===== src/rtl/io_uart_port_if.sv =====
// Command/response channel between the IO command controller and a UART port.
// Pure wiring, no latency.
// Both directions are ACK (valid) / REQ (ready): a transfer happens when both are high.
interface io_uart_port_if;
    logic        CmdACK;
    logic        CmdREQ;
    logic        CmdResponseRequested;
    logic [3:0]  CmdDestReg;
    logic [15:0] CmdData;
    logic        RespACK;
    logic        RespREQ;
    logic        RespRegResponseFlag;
    logic        RespMemResponseFlag;
    logic [3:0]  RespDestReg;
    logic [15:0] RespData;

    // Controller side
    modport master (
        output CmdACK, CmdResponseRequested, CmdDestReg, CmdData, RespREQ,
        input  CmdREQ, RespACK, RespRegResponseFlag, RespMemResponseFlag, RespDestReg, RespData
    );

    // UART port side
    modport slave (
        input  CmdACK, CmdResponseRequested, CmdDestReg, CmdData, RespREQ,
        output CmdREQ, RespACK, RespRegResponseFlag, RespMemResponseFlag, RespDestReg, RespData
    );
endinterface


===== src/rtl/io_uart_port.sv =====
// One UART channel (8N1 TX, oversampled RX, RX FIFO, status, divisor) behind a command/response bus.
// Latency: command accepted in one cycle; response valid the cycle after acceptance (TX: after the load).
// Backpressure: CmdREQ low while a TX waits for the engine or a response waits for RespREQ.
module io_uart_port #(
    parameter logic [11:0] DEFAULT_DIVISOR = 12'd868,
    parameter int          RXFIFODEPTH     = 4,
    parameter int          SYNCSTAGES      = 2
) (
    input  logic         clk,
    input  logic         async_rst,
    io_uart_port_if.slave bus,
    output logic         uart_tx,
    input  logic         uart_rx
);
    localparam int PW = $clog2(RXFIFODEPTH);
    localparam int CW = PW + 1;
    localparam logic [1:0] OP_TX = 2'b00, OP_RXREAD = 2'b01, OP_STATUS = 2'b10, OP_DIVISOR = 2'b11;

    typedef enum logic [1:0] {C_IDLE, C_WAIT_TX, C_RESP} cmdState_t;
    typedef enum logic [1:0] {R_IDLE, R_START, R_DATA, R_STOP} rxState_t;

    cmdState_t cmdState, cmdNext;
    rxState_t  rxState, rxNext;
    logic        alive, cmdXfer, txLoad, fifoPop, fifoPush, statusRd, divWr;
    logic [1:0]  op;
    logic [11:0] payload, newDiv, divisor;
    logic [15:0] respNext, respDat, statusWord;
    logic [7:0]  txByte, pendByte;
    logic [3:0]  respDest;
    logic        pendResp;
    logic [9:0]  txShift;
    logic        txBusy;
    logic [11:0] txCnt, txDiv;
    logic [3:0]  txBits;
    logic [SYNCSTAGES-1:0] rxSync;
    logic        rxIn, rxPrev, rxTick, rxPush, rxFrameErr;
    logic [11:0] rxCnt, rxDiv;
    logic [2:0]  rxBit;
    logic [7:0]  rxShift;
    logic [7:0]  rxMem [RXFIFODEPTH];
    logic [PW-1:0] wrPtr, rdPtr;
    logic [CW-1:0] rxCount;
    logic        rxFull, overrunSet, framingFlag, overrunFlag;
    logic [2:0]  countField;
    logic [31:0] count32;
    logic        unusedCmdBits;

    assign op      = bus.CmdData[15:14];
    assign payload = bus.CmdData[11:0];
    assign newDiv  = (payload < 12'd4) ? 12'd4 : payload;
    assign unusedCmdBits = ^bus.CmdData[13:12];
    assign cmdXfer = bus.CmdACK && alive && (cmdState == C_IDLE);
    assign rxFull  = (rxCount == CW'(RXFIFODEPTH));
    assign uart_tx = txShift[0];
    assign bus.RespACK             = (cmdState == C_RESP);
    assign bus.RespRegResponseFlag = (cmdState == C_RESP);
    assign bus.RespMemResponseFlag = 1'b0;
    assign bus.RespData            = respDat;
    assign bus.RespDestReg         = respDest;

    // Status word with the FIFO count squeezed into a 3-bit field
    always_comb begin
        count32    = 32'(rxCount);
        countField = (count32 > 32'd7) ? 3'd7 : count32[2:0];
        statusWord = {9'b0, countField, framingFlag, overrunFlag, rxFull, txBusy};
    end

    // Command FSM: state register plus a flag that holds CmdREQ low until the first clock after reset
    always_ff @(posedge clk or negedge async_rst) begin
        if (!async_rst) begin
            cmdState <= C_IDLE;
            alive    <= 1'b0;
        end else begin
            cmdState <= cmdNext;
            alive    <= 1'b1;
        end
    end

    // Command FSM: next state
    always_comb begin
        cmdNext = cmdState;
        case (cmdState)
            C_IDLE: if (cmdXfer) begin
                if (op == OP_TX && txBusy)          cmdNext = C_WAIT_TX;
                else if (bus.CmdResponseRequested)  cmdNext = C_RESP;
            end
            C_WAIT_TX: if (!txBusy) cmdNext = pendResp ? C_RESP : C_IDLE;
            C_RESP:    if (bus.RespREQ) cmdNext = C_IDLE;
            default:   cmdNext = C_IDLE;
        endcase
    end

    // Command FSM: strobes to the datapath and the response word to capture
    always_comb begin
        bus.CmdREQ = 1'b0;
        txLoad     = 1'b0;
        txByte     = bus.CmdData[7:0];
        fifoPop    = 1'b0;
        statusRd   = 1'b0;
        divWr      = 1'b0;
        respNext   = 16'h0000;
        case (cmdState)
            C_IDLE: begin
                bus.CmdREQ = alive;
                if (cmdXfer) begin
                    case (op)
                        OP_TX: begin
                            txLoad   = !txBusy;
                            respNext = 16'h0001;
                        end
                        OP_RXREAD: begin
                            fifoPop  = (rxCount != '0);
                            respNext = fifoPop ? {7'b0, 1'b1, rxMem[rdPtr]} : 16'h0000;
                        end
                        OP_STATUS: begin
                            statusRd = 1'b1;
                            respNext = statusWord;
                        end
                        default: begin
                            divWr    = 1'b1;
                            respNext = {4'b0, newDiv};
                        end
                    endcase
                end
            end
            C_WAIT_TX: begin
                txLoad   = !txBusy;
                txByte   = pendByte;
                respNext = 16'h0001;
            end
            default: ;
        endcase
    end

    // Command datapath: pending TX byte, response payload, divisor, sticky flags
    always_ff @(posedge clk or negedge async_rst) begin
        if (!async_rst) begin
            respDat     <= 16'h0000;
            respDest    <= 4'h0;
            pendByte    <= 8'h00;
            pendResp    <= 1'b0;
            divisor     <= DEFAULT_DIVISOR;
            framingFlag <= 1'b0;
            overrunFlag <= 1'b0;
        end else begin
            if (cmdXfer) begin
                respDest <= bus.CmdDestReg;
                pendByte <= bus.CmdData[7:0];
                pendResp <= bus.CmdResponseRequested;
            end
            if (cmdState != C_RESP && cmdNext == C_RESP) respDat <= respNext;
            if (divWr) divisor <= newDiv;
            framingFlag <= (framingFlag && !statusRd) || rxFrameErr;
            overrunFlag <= (overrunFlag && !statusRd) || overrunSet;
        end
    end

    // TX engine: shift {stop, data, start} out LSB first, divisor latched at load
    always_ff @(posedge clk or negedge async_rst) begin
        if (!async_rst) begin
            txShift <= '1;
            txBusy  <= 1'b0;
            txCnt   <= 12'd0;
            txDiv   <= DEFAULT_DIVISOR;
            txBits  <= 4'd0;
        end else if (txLoad) begin
            txShift <= {1'b1, txByte, 1'b0};
            txBusy  <= 1'b1;
            txCnt   <= divisor - 12'd1;
            txDiv   <= divisor;
            txBits  <= 4'd9;
        end else if (txBusy) begin
            if (txCnt == 12'd0) begin
                if (txBits == 4'd0) begin
                    txBusy <= 1'b0;
                end else begin
                    txShift <= {1'b1, txShift[9:1]};
                    txBits  <= txBits - 4'd1;
                    txCnt   <= txDiv - 12'd1;
                end
            end else begin
                txCnt <= txCnt - 12'd1;
            end
        end
    end

    // RX input synchroniser and edge-detect history (line idles high)
    always_ff @(posedge clk or negedge async_rst) begin
        if (!async_rst) begin
            rxSync <= '1;
            rxPrev <= 1'b1;
        end else begin
            rxSync <= {rxSync[SYNCSTAGES-2:0], uart_rx};
            rxPrev <= rxIn;
        end
    end
    assign rxIn   = rxSync[SYNCSTAGES-1];
    assign rxTick = (rxCnt == 12'd0);

    // RX FSM: state register
    always_ff @(posedge clk or negedge async_rst) begin
        if (!async_rst) rxState <= R_IDLE;
        else            rxState <= rxNext;
    end

    // RX FSM: next state (false start returns to idle)
    always_comb begin
        rxNext = rxState;
        case (rxState)
            R_IDLE:  if (rxPrev && !rxIn) rxNext = R_START;
            R_START: if (rxTick) rxNext = rxIn ? R_IDLE : R_DATA;
            R_DATA:  if (rxTick && rxBit == 3'd7) rxNext = R_STOP;
            R_STOP:  if (rxTick) rxNext = R_IDLE;
            default: rxNext = R_IDLE;
        endcase
    end

    // RX FSM: frame-complete strobes on the stop-bit sample
    always_comb begin
        rxPush     = (rxState == R_STOP) && rxTick && rxIn;
        rxFrameErr = (rxState == R_STOP) && rxTick && !rxIn;
    end

    // RX datapath: half-bit then full-bit countdown, divisor frozen once a start edge is seen
    always_ff @(posedge clk or negedge async_rst) begin
        if (!async_rst) begin
            rxCnt   <= 12'd0;
            rxDiv   <= DEFAULT_DIVISOR;
            rxBit   <= 3'd0;
            rxShift <= 8'h00;
        end else if (rxState == R_IDLE) begin
            rxDiv <= divisor;
            rxCnt <= {1'b0, divisor[11:1]} - 12'd1;
            rxBit <= 3'd0;
        end else if (rxTick) begin
            rxCnt <= rxDiv - 12'd1;
            if (rxState == R_DATA) begin
                rxShift <= {rxIn, rxShift[7:1]};
                rxBit   <= rxBit + 3'd1;
            end
        end else begin
            rxCnt <= rxCnt - 12'd1;
        end
    end

    // A full FIFO still accepts a byte when a read frees a slot in the same cycle
    assign fifoPush   = rxPush && (!rxFull || fifoPop);
    assign overrunSet = rxPush && rxFull && !fifoPop;

    // RX FIFO pointers and occupancy
    always_ff @(posedge clk or negedge async_rst) begin
        if (!async_rst) begin
            wrPtr   <= '0;
            rdPtr   <= '0;
            rxCount <= '0;
        end else begin
            if (fifoPush) wrPtr <= wrPtr + PW'(1);
            if (fifoPop)  rdPtr <= rdPtr + PW'(1);
            case ({fifoPush, fifoPop})
                2'b10:   rxCount <= rxCount + CW'(1);
                2'b01:   rxCount <= rxCount - CW'(1);
                default: ;
            endcase
        end
    end

    // RX FIFO storage
    always_ff @(posedge clk) begin
        if (fifoPush) rxMem[wrPtr] <= rxShift;
    end
endmodule


===== src/flat_wrapper.sv =====
// flat-port wrapper written by rule: the top's interface ports become plain ports
module io_uart_port_flat 
#(
    parameter logic [11:0] DEFAULT_DIVISOR = 12'd868,
    parameter int          RXFIFODEPTH     = 4,
    parameter int          SYNCSTAGES      = 2
)
  (clk, async_rst, uart_tx, uart_rx, bus_CmdACK, bus_CmdResponseRequested, bus_CmdDestReg, bus_CmdData, bus_RespREQ, bus_CmdREQ, bus_RespACK, bus_RespRegResponseFlag, bus_RespMemResponseFlag, bus_RespDestReg, bus_RespData);
  io_uart_port_if bus_i ();
  input  logic clk;
  input  logic async_rst;
  output logic uart_tx;
  input  logic uart_rx;
  input wire logic [$bits(bus_i.CmdACK)-1:0] bus_CmdACK;
  input wire logic [$bits(bus_i.CmdResponseRequested)-1:0] bus_CmdResponseRequested;
  input wire logic [$bits(bus_i.CmdDestReg)-1:0] bus_CmdDestReg;
  input wire logic [$bits(bus_i.CmdData)-1:0] bus_CmdData;
  input wire logic [$bits(bus_i.RespREQ)-1:0] bus_RespREQ;
  output wire logic [$bits(bus_i.CmdREQ)-1:0] bus_CmdREQ;
  output wire logic [$bits(bus_i.RespACK)-1:0] bus_RespACK;
  output wire logic [$bits(bus_i.RespRegResponseFlag)-1:0] bus_RespRegResponseFlag;
  output wire logic [$bits(bus_i.RespMemResponseFlag)-1:0] bus_RespMemResponseFlag;
  output wire logic [$bits(bus_i.RespDestReg)-1:0] bus_RespDestReg;
  output wire logic [$bits(bus_i.RespData)-1:0] bus_RespData;
  assign bus_i.CmdACK = bus_CmdACK;
  assign bus_i.CmdResponseRequested = bus_CmdResponseRequested;
  assign bus_i.CmdDestReg = bus_CmdDestReg;
  assign bus_i.CmdData = bus_CmdData;
  assign bus_i.RespREQ = bus_RespREQ;
  assign bus_CmdREQ = bus_i.CmdREQ;
  assign bus_RespACK = bus_i.RespACK;
  assign bus_RespRegResponseFlag = bus_i.RespRegResponseFlag;
  assign bus_RespMemResponseFlag = bus_i.RespMemResponseFlag;
  assign bus_RespDestReg = bus_i.RespDestReg;
  assign bus_RespData = bus_i.RespData;
  io_uart_port #(.DEFAULT_DIVISOR(DEFAULT_DIVISOR), .RXFIFODEPTH(RXFIFODEPTH), .SYNCSTAGES(SYNCSTAGES)) u_core (.clk(clk), .async_rst(async_rst), .bus(bus_i), .uart_tx(uart_tx), .uart_rx(uart_rx));
endmodule

===== config.mk =====
export PLATFORM = asap7
export DESIGN_NAME = io_uart_port_flat
export DESIGN_NICKNAME = d
export VERILOG_FILES = /design/src/rtl/io_uart_port_if.sv /design/src/rtl/io_uart_port.sv /design/src/flat_wrapper.sv
export SDC_FILE = /design/constraint.sdc
export NUM_CORES = 1
export LEC_CHECK = 0
export ABC_AREA = 1
export BUFFER_PORTS_ARGS = -buffer_cell BUFx2_ASAP7_75t_R
export CAP_MARGIN = 15
export CORE_MARGIN = 0.75
export CORE_UTILIZATION = 50
export CORNER = TC
export CTS_BUF_LIST = BUFx8_ASAP7_75t_R
export DETAILED_ROUTE_END_ITERATION = 12
export PLACE_DENSITY_LB_ADDON = 0.1
export SETUP_SLACK_MARGIN = 5.0
export SLEW_MARGIN = 25
export SYNTH_ARGS = -nofsm -noshare
export SYNTH_HDL_FRONTEND = slang
export SYNTH_SLANG_ARGS = --single-unit

===== constraint.sdc =====
# times in ps, capacitances in fF
create_clock -name clk -period 495 [get_ports clk]
set_clock_uncertainty 5 [all_clocks]
set_input_delay 99 -clock clk [delete_from_list [all_inputs] [get_ports clk]]
set_output_delay 99 -clock clk [all_outputs]
set_load 1 [all_outputs]

==> impl_metrics.env <==
export IMPL_cts_resized_gates=0
export IMPL_gp_congestion=0.561
export IMPL_areaGrowthSynthToFinish_pct=12.6
export IMPL_cts_tree="built"
export IMPL_synth_seq_area_share_pct=48.2
export IMPL_synth_top_area_share_pct=40.4
export IMPL_worst_slew_pin_slew_ps=158
export IMPL_hold_class="in2reg"
export IMPL_async_reset_ff_share_pct=79.9
export IMPL_synth_commonest_cells="158 x AO21x1, 127 x DFFASRHQNx1, 126 x INVx1, 100 x NOR2x1, 49 x NAND2x1"
export IMPL_postCtsHoldBufs=0
export IMPL_post_cts_setup_buffers=0
export IMPL_start_util_pct=51.2
export IMPL_drive_above_1_share_pct=17.2
export IMPL_synthCells=865
export IMPL_dr_wl_m4_um=129
export IMPL_synth_cell_types=38
export IMPL_finalHoldViolations=0
export IMPL_place_ws_ps=24.0
export IMPL_yosys_area_top_type="DFFASRHQNx1"
export IMPL_power_density_mw_per_mm2=11300
export IMPL_vdd_ir_drop_worst_uv=3880
export IMPL_post_route_min_period_ps=445
export IMPL_grt_usage_pct=9.47
export IMPL_synth_area_um2=119
export IMPL_synth_area_leaders="DFFASRHQNx1 40%, AO21x1 12%, DFFHQNx1 7.8%, NOR2x1 7.3%, INVx1 4.6%"
export IMPL_relSlewSlack_pct=50.7
export IMPL_die_y_um=16.9
export IMPL_timing_critical_path_from="u_core.cmdState[0]"
export IMPL_endpoint_kind="register"
export IMPL_ctsHtreeMaxLevel=4
export IMPL_synth_xor_area_share_pct=2.45
export IMPL_vias=7667
export IMPL_drt_initial_drc_count=154
export IMPL_fmax_mhz=2250
export IMPL_max_stage_delay_ps=78
export IMPL_avgSynthCellArea_um2=0.138
export IMPL_drtPass1Iterations=4
export IMPL_totalWireLength_mm=2.11
export IMPL_critPathLaunchType="register"
export IMPL_grt_pass1_wl_mm=3.48
export IMPL_synth_most_common_cell="AO21x1"
export IMPL_ys_seq_elements=159
export IMPL_rsz0062_at_grt="false"
export IMPL_finalMaxSlewViolations=0
export IMPL_worst_setup_path_type="reg2reg"
export IMPL_hpwl_mm=1.56
export IMPL_viasPerCell=6.68
export IMPL_wl_per_cell_um=1.83
export IMPL_ioPinCount=51
export IMPL_r2r_start="u_core.cmdState[0]"
export IMPL_setup_tns_ps=0
export IMPL_portBuffers=43
export IMPL_ys_flop_type="DFFASRHQNx1"
export IMPL_cts_sinks=159
export IMPL_fillers=1298
export IMPL_holdPathStages=1
export IMPL_status="complete, no violations"
export IMPL_cts_root_buf="BUFx8"
export IMPL_antenna_diode_count=0
export IMPL_synth_comb_area_leader="compound AO/OA/AOI/OAI gates"
export IMPL_nets=1049
export IMPL_finalCritPeriodShare_pct=89.8
export IMPL_core_area_um2=233
export IMPL_critPathSlowestCell="DFFASRHQNx1"
export IMPL_die_area_um2=287
export IMPL_routedLengthm2_um=854
export IMPL_worst_ep_required_time_ps=548
export IMPL_rows=56
export IMPL_clock_latency_ps=65
export IMPL_cp_cell_sequence="NAND2x2, NOR3x2, BUFx6f, INVx1, NOR2x2, INVx2, NAND2x1, NAND2x2, NOR2x1, NAND2x1, NOR2x1, AO21x1"
export IMPL_yosysWarnings=1
export IMPL_worst_path_max_fanout=37
export IMPL_maxUsedRoutingLayer="M5"
export IMPL_numCtsBuffers=17
export IMPL_worstHoldStart="uart_rx"
export IMPL_clock_path_buffers=2
export IMPL_synth_compound_area_share_pct=23.7
export IMPL_overflow=0
export IMPL_wl_m3_mm=1.06
export IMPL_setup_viol=0
export IMPL_arrival_ps=498
export IMPL_clk_pin_slew_worst_paths_ps=19
export IMPL_die_w_um=16.9
export IMPL_layout_setup_ws_ps=50.4
export IMPL_ff2ff_path_depth=12
export IMPL_power_leakage_nw=93.8
export IMPL_drcViolationCount=0
export IMPL_yosys_area_share_adder_pct=0
export IMPL_grt_max_degree=62
export IMPL_antenna_left=0
export IMPL_synthSimpleGateAreaFrac_pct=17.8
export IMPL_grt_pass1_vias=7037
export IMPL_drv_cap=0
-- power by group --
part	internal, W	switching [W]
clock network	0.000136	0.000161
registers	0.000521	0.000101
logic	0.000277	0.000318
total	0.000933	0.000580
-- logic make-up after synthesis --
| group | Yosys count |
|---|---|
| AOI/OAI and AO/OA | 282 |
| and+or+nand+nor | 229 |
| buffers and inverters | 175 |
| DFF | 159 |
| xor gates and xnor gates | 18 |
| other | 2 |
-- flip-flops by register name, summed over array words and instances (netlist names), 4 cells and up --
name                    count
u_core.bus.RespData        12
u_core.bus.RespDestReg      4
u_core.divisor             12
u_core.pendByte             8
u_core.rxCnt               12
u_core.rxDiv               12
u_core.rxMem               32
u_core.rxShift              8
u_core.txBits               4
u_core.txCnt               12
u_core.txDiv               12
u_core.txShift              9
-- critical path, delay by kind of cell, from the launching register on --
family | cells | cell delay (ps)
DFF | 1 | 78
and+or+nand+nor | 8 | 231
buffers and inverters | 3 | 90
AOI/OAI and AO/OA | 1 | 26
-- cells in the final DEF, fill, tap and decap left out, types with 5 or more instances in the layout --
cell	n
OR3x1	9
BUFx3	8
AND3x1	31
BUFx2	42
DFFASRHQNx1	127
AND2x2	17
NOR2x1	100
NAND2x2	9
AO32x1	5
INVx3	5
AO21x1	158
OAI21x1	40
OA21x2	29
TIELOx1	5
DFFHQNx1	32
XOR2x2	12
BUFx8	17
AOI21x1	27
NAND2x1	49
TIEHIx1	128
OA211x2	12
INVx1	126
-- routing by layer --
layer | vias to the layer above | track usage (%)
M1 | 2983 | -
M2 | 4316 | 23.0
M3 | 316 | 19.1
M4 | 52 | 1.90
M5 | 0 | 2.50
M6 | 0 | 0
M7 | - | 0
-- worst paths after layout --
kind	endpoint	slack (ps)
max	u_core.rxMem[3][7]	50
min	u_core.rxSync[0]	30
max reg2reg	u_core.rxMem[3][7]	50
min reg2reg	u_core.rxSync[1]	41
max in group asynchronous	u_core.txDiv[9]	301
min in group asynchronous	u_core.rxShift[4]	41
-- final cells by class --
cell class / count / area (um2) / area share, %
clock buffers: 17 / 2.97 / 2.22
clock inverters: 15 / 2.32 / 1.73
inverters: 129 / 5.72 / 4.26
multi-input cells: 529 / 52.3 / 39.0
flip-flops and latches: 159 / 57.5 / 42.8
well taps: 112 / 3.27 / 2.43
tie cells: 133 / 5.82 / 4.33
repair buffers: 54 / 4.36 / 3.25
-- through the flow --
step / instance area [um2] / hold WS (ps) / power, W / utilization [%] / cells
floorplan: 125 / 41.6 / 0.00115 / - / 996
global placement: 129 / 41.8 / 0.00122 / 55.4 / 1116
detailed placement: 129 / 42.6 / 0.00123 / 55.4 / 1116
CTS: 134 / 26.3 / 0.00152 / 57.7 / 1148
global route: 134 / 25.3 / 0.00157 / 57.7 / 1148
finish: 134 / 29.9 / 0.00151 / 57.7 / 1148
Power figures use the tool's default switching activity.
